<file path="src/rtl/accum_pkg.sv">
// Shared constants and state encoding for the sample accumulator.
// Latency: n/a (declarations only).
// Backpressure: n/a.
package accum_pkg;

    localparam int SAMPLE_W = 4;
    localparam int SUM_W    = 6;
    localparam int CNT_W    = 2;
    localparam int REM_W    = CNT_W + 1;

    typedef enum logic [1:0] {
        ST_IDLE  = 2'd0,
        ST_ACCUM = 2'd1,
        ST_DONE  = 2'd2
    } state_t;

endpackage

</file>
<file path="src/rtl/accum_ctrl_add.sv">
// Zero-extending adder: sample plus running accumulator.
// Latency: combinational.
// Backpressure: none.
module Add
    import accum_pkg::*;
(
    input  logic [SAMPLE_W-1:0] LSC_In,
    input  logic [SUM_W-1:0]    Mul_In,
    output logic [SUM_W-1:0]    Add_Out
);

    // Four 4-bit samples top out at 60, so the 6-bit sum never wraps.
    assign Add_Out = {{(SUM_W-SAMPLE_W){1'b0}}, LSC_In} + Mul_In;

endmodule

</file>
<file path="src/rtl/accum_ctrl.sv">
// Accumulates 1..4 unsigned samples per run and publishes the sum.
// Latency: Done_Out pulses the cycle after the final accepted sample.
// Backpressure: Ready_Out high only in ACCUM; Valid_In gaps stall the run.
module accum_ctrl
    import accum_pkg::*;
(
    input  logic                Clk,
    input  logic                Rst,
    input  logic                Start_In,
    input  logic [CNT_W-1:0]    Count_In,
    input  logic [SAMPLE_W-1:0] Data_In,
    input  logic                Valid_In,
    output logic                Ready_Out,
    output logic                Busy_Out,
    output logic [SUM_W-1:0]    Sum_Out,
    output logic                Done_Out
);

    state_t             state_q, state_nxt;
    logic [SUM_W-1:0]   acc_q, acc_nxt;
    logic [REM_W-1:0]   rem_q, rem_nxt;
    logic [SUM_W-1:0]   sum_q, sum_nxt;
    logic [SUM_W-1:0]   add_res;
    logic               beat;

    Add u_add (
        .LSC_In  (Data_In),
        .Mul_In  (acc_q),
        .Add_Out (add_res)
    );

    assign beat    = Valid_In & Ready_Out;
    assign Sum_Out = sum_q;

    // Next-state and register updates; status outputs decode the state only.
    always_comb begin
        state_nxt = state_q;
        acc_nxt   = acc_q;
        rem_nxt   = rem_q;
        sum_nxt   = sum_q;
        Ready_Out = 1'b0;
        Busy_Out  = 1'b0;
        Done_Out  = 1'b0;
        case (state_q)
            ST_IDLE: begin
                if (Start_In) begin
                    state_nxt = ST_ACCUM;
                    acc_nxt   = '0;
                    rem_nxt   = {1'b0, Count_In} + REM_W'(1);
                end
            end
            ST_ACCUM: begin
                Ready_Out = 1'b1;
                Busy_Out  = 1'b1;
                // Ready_Out is 1 here, so Valid_In alone marks a beat.
                if (Valid_In) begin
                    acc_nxt = add_res;
                    rem_nxt = rem_q - REM_W'(1);
                    if (rem_q == REM_W'(1)) begin
                        sum_nxt   = add_res;
                        state_nxt = ST_DONE;
                    end
                end
            end
            ST_DONE: begin
                Busy_Out  = 1'b1;
                Done_Out  = 1'b1;
                state_nxt = ST_IDLE;
            end
            default: begin
                state_nxt = ST_IDLE;
            end
        endcase
    end

    // All state in one register process; reset wins over start and beats.
    always_ff @(posedge Clk) begin
        if (Rst) begin
            state_q <= ST_IDLE;
            acc_q   <= '0;
            rem_q   <= '0;
            sum_q   <= '0;
        end else begin
            state_q <= state_nxt;
            acc_q   <= acc_nxt;
            rem_q   <= rem_nxt;
            sum_q   <= sum_nxt;
        end
    end

endmodule

</file>
<file path="config.mk">
export PLATFORM = ihp-sg13g2
export DESIGN_NAME = accum_ctrl
export DESIGN_NICKNAME = d
export VERILOG_FILES = /design/src/rtl/accum_pkg.sv /design/src/rtl/accum_ctrl_add.sv /design/src/rtl/accum_ctrl.sv
export SDC_FILE = /design/constraint.sdc
export NUM_CORES = 1
export LEC_CHECK = 0
export ABC_AREA = 1
export BUFFER_PORTS_ARGS = -buffer_cell sg13g2_buf_4
export CELL_PAD_IN_SITES_DETAIL_PLACEMENT = 1
export CELL_PAD_IN_SITES_GLOBAL_PLACEMENT = 1
export CORE_MARGIN = 20
export CORE_UTILIZATION = 42
export DETAILED_ROUTE_END_ITERATION = 12
export MAX_ROUTING_LAYER = Metal4
export PLACE_DENSITY = 0.88
export SKIP_LAST_GASP = 1
export SYNTH_ARGS = -nofsm -noshare
export SYNTH_HDL_FRONTEND = slang
export SYNTH_HIERARCHICAL = 1
export SYNTH_SLANG_ARGS = --single-unit
</file>
<file path="constraint.sdc">
create_clock -name Clk -period 1.2 [get_ports Clk]
set_input_delay 0.12 -clock Clk [delete_from_list [all_inputs] [get_ports Clk]]
set_output_delay 0.12 -clock Clk [all_outputs]
set_load 0.005 [all_outputs]
</file>
==> impl_metrics.toml <==
[run_status]
result_of_the_run = "complete, no violations"

[floorplanning]
well_tap_cell_count = 0
initial_core_util_pct = 45.5
die_area_mm2 = 0.0111
core_mm2 = 0.00392
fp.dieW_um = 105
floorplan.die.height_um = 105
io_pins = 19
rows = 16

[routing]
routed-via-count = 928
first_iter_violations = 65
drt.antenna.violating_nets = 0
wl_metal3_um = 1370
post_drt_wl_per_cell_um = 21.0
number_of_detailed_routing_iterations_run_before_antenna_repair = 4
drc = 0
metal4WireLength_um = 121
wl_metal2_um = 2080
drt-total-wl_um = 3580
vias_per_cell = 5.46

[sta]
final.setup.tns_ps = 0
slew_headroom_pct = 93.0
layout_setup_ws_ps = 121
slew_viol_final = 0
max_freq_mhz = 927
finalHoldViolCount = 0
pins_over_their_fanout_limit = 0
final_period_minus_worst_setup_slack_ps = 1080
setup-violations-final = 0
worst_pin_slew_ps = 176
finalClockSkew_ps = 8.82
rsz0062_at_grt = "false"
final_min_period_over_clock_period_pct = 89.9
worst_hold_slack_ps = 73.7

[setup_path]
critical_path.max_fanout = 3
setup.worst_path.end_class = "flop"
r2r_setup_slack_ps = 120
r2r_start = "acc_q[0]"
worst_r2r_endpoint = "acc_q[4]"
worst-r2r-cell-count = 9
crit_path_start_kind = "flop"
crit_arrival_ps = 1160
timing.setup.critical_path_class = "reg -> reg"
required_ps = 1280

[clock_tree]
htree_num_levels = 2
tritoncts = "built"
max-clock-path-buffers = 2
clkSinkCount = 17
cts.clk_slew.worst_paths_ps = 60
tritoncts.num_buffers = 5
clockRootBuffer = "buf_2"
clk_latency_ps = 190
cts-hold-fix-buffers = 0

[synth]
synth_flop_cell = "dfrbpq_1"
synth_cell_types = 20
syn-instance-count = 127
ys_seq_elements = 17
post_synth.cell_area_avg_um2 = 14.0
synth_area_mm2 = 0.00178
synth_seq_area_share_pct = 46.7
yosys_warnings = 4

[hold_path]
hold_path_depth = 2
worstHoldEndpoint = "rem_q[1]"
hp-start = "Rst"
hold_class = "in -> reg"

[place]
dp_worst_setup_slack_ps = 126
buffer_ports.inserted = 18
finalWeightedCongestion = 0.588
place.detailed.hpwl_um = 2890

[pwr]
pwr-share-comb_pct = 15.3
power_density_mw_per_mm2 = 562
ir_drop_mv = 3.94
power.sequential.fraction_pct = 66.5
power_report.internal_total_mw = 0.978
report.power.total_mw = 1.25
power.share.clock_pct = 18.1
power_switching_mw = 0.271
power.static_leakage_nw = 97.9
power.share.switching_pct = 21.7

[cells_and_area]
multi_input_area_um2 = 855
drive_above_1_share_pct = 21.2
area.sequential_um2 = 835
antennaDiodeCount = 0
number_of_filler_cells_placed_in_the_layout = 288
area_delta_synth_final_pct = 24.6
final_nets = 179

[grt]
grt_overflow = 0
first_global_vias = 1000
grt_pass1_wl_um = 6060
grt_util_all_layers_pct = 7.03
initial_antenna_violation_count = 0
largest_net_degree_at_the_start_of_global_routing = 9

[run]
max-cap-violations = 0
==> worst max path at each step <==
stage	startpoint	endpoint	depth (start not counted)
after floorplan	acc_q[0]	acc_q[4]	9
after global placement	acc_q[0]	acc_q[4]	9
after detailed placement	acc_q[0]	acc_q[4]	9
after CTS	acc_q[0]	acc_q[4]	9
after global routing	acc_q[0]	acc_q[5]	10
final	acc_q[0]	acc_q[4]	9
==> cell type report <==
type                            count  share of cell area (%)
Multi-Input combinational cell     97                    38.4
Tie cell                           17                    5.55
Inverter                            9                    2.61
Clock buffer                        5                    2.04
Clock inverter                      3                   0.735
Sequential cell                    17                    37.6
Timing Repair Buffer               22                    13.1
==> repair_timing <==
item                                    CTS  global route
setup buffers                             0             0
resized for setup                         0             1
endpoints found under the setup margin    0             1
==> metrics by stage <==
step	std cells	util, %	area (um2)
after global routing	170	56.7	2220
after global placement	162	55.1	2160
after floorplan	143	-	1900
final	170	56.7	2220
after CTS	170	56.7	2220
after detailed placement	162	55.1	2160
==> power groups by stage <==
stage,Clock [mW],Sequential (mW),Combinational [mW]
3_3_place_gp,0,0.840,0.181
5_1_grt,0.255,0.833,0.216
4_1_cts,0.231,0.830,0.191
6_report,0.227,0.831,0.191
3_5_place_dp,0,0.843,0.188
2_1_floorplan,0,0.837,0.125
==> kinds of logic (layout without fill, tap and decap cells) <==
kind of cell,count (synthesis),after routing,share of synthesized area (%)
simple gates,73,73,33.6
compound gates,17,17,8.65
flops,17,17,46.7
buf+inv,12,39,4.98
xor+xnor,7,7,5.70
other cells,1,17,0.407
==> registers in the layout, summed over array words and instances, names as in the netlist <==
| register | flops |
|---|---|
| acc_q | 6 |
| Sum_Out | 6 |
| state_q | 2 |
| rem_q | 3 |
==> synthesized netlist by cell type, types with 2 or more instances <==
cell / instances / area share [%]
nor2_1: 16 / 6.5
xor2_1: 6 / 4.9
nand2_1: 29 / 12
inv_1: 6 / 1.8
nand3_1: 13 / 6.6
dfrbpq_1: 17 / 47
nand2b_1: 3 / 1.5
o21ai_1: 7 / 3.6
nor2b_1: 2 / 1.0
nand2_2: 8 / 4.9
a21oi_1: 10 / 5.1
inv_2: 2 / 0.81
==> cell usage in the layout, fill, tap and decap left out <==
master and count:
tiehi 17, xnor2_1 1, nand2_2 8, dfrbpq_2 1, nand2b_1 3, o21ai_1 7, nand2_1 29, nand4_1 1
dfrbpq_1 16, nor2_2 1, buf_2 5, a21oi_1 10, inv_4 1, nor2b_1 2, buf_4 18, nand3_1 13
inv_1 9, nor2_1 16, xor2_1 6, inv_2 2, buf_1 4
==> critical path: stages, from the launching register on <==
cell and delay (ps):
dfrbpq_2 220, nand2_2 70, o21ai_1 140, nand2_1 90
nand2_2 50, nand2_2 50, nand2_2 50, xor2_1 130
a21oi_1 90, nor2_1 60
==> layer usage <==
metal	up-vias	part of all wire [%]	GRT usage, %
Metal3	24	38	6.81
Metal5	-	0	-
Metal2	420	58	14.1
Metal1	484	-	-
Metal4	0	3.4	0.270
No activity file was read; power rests on OpenSTA's default activity.
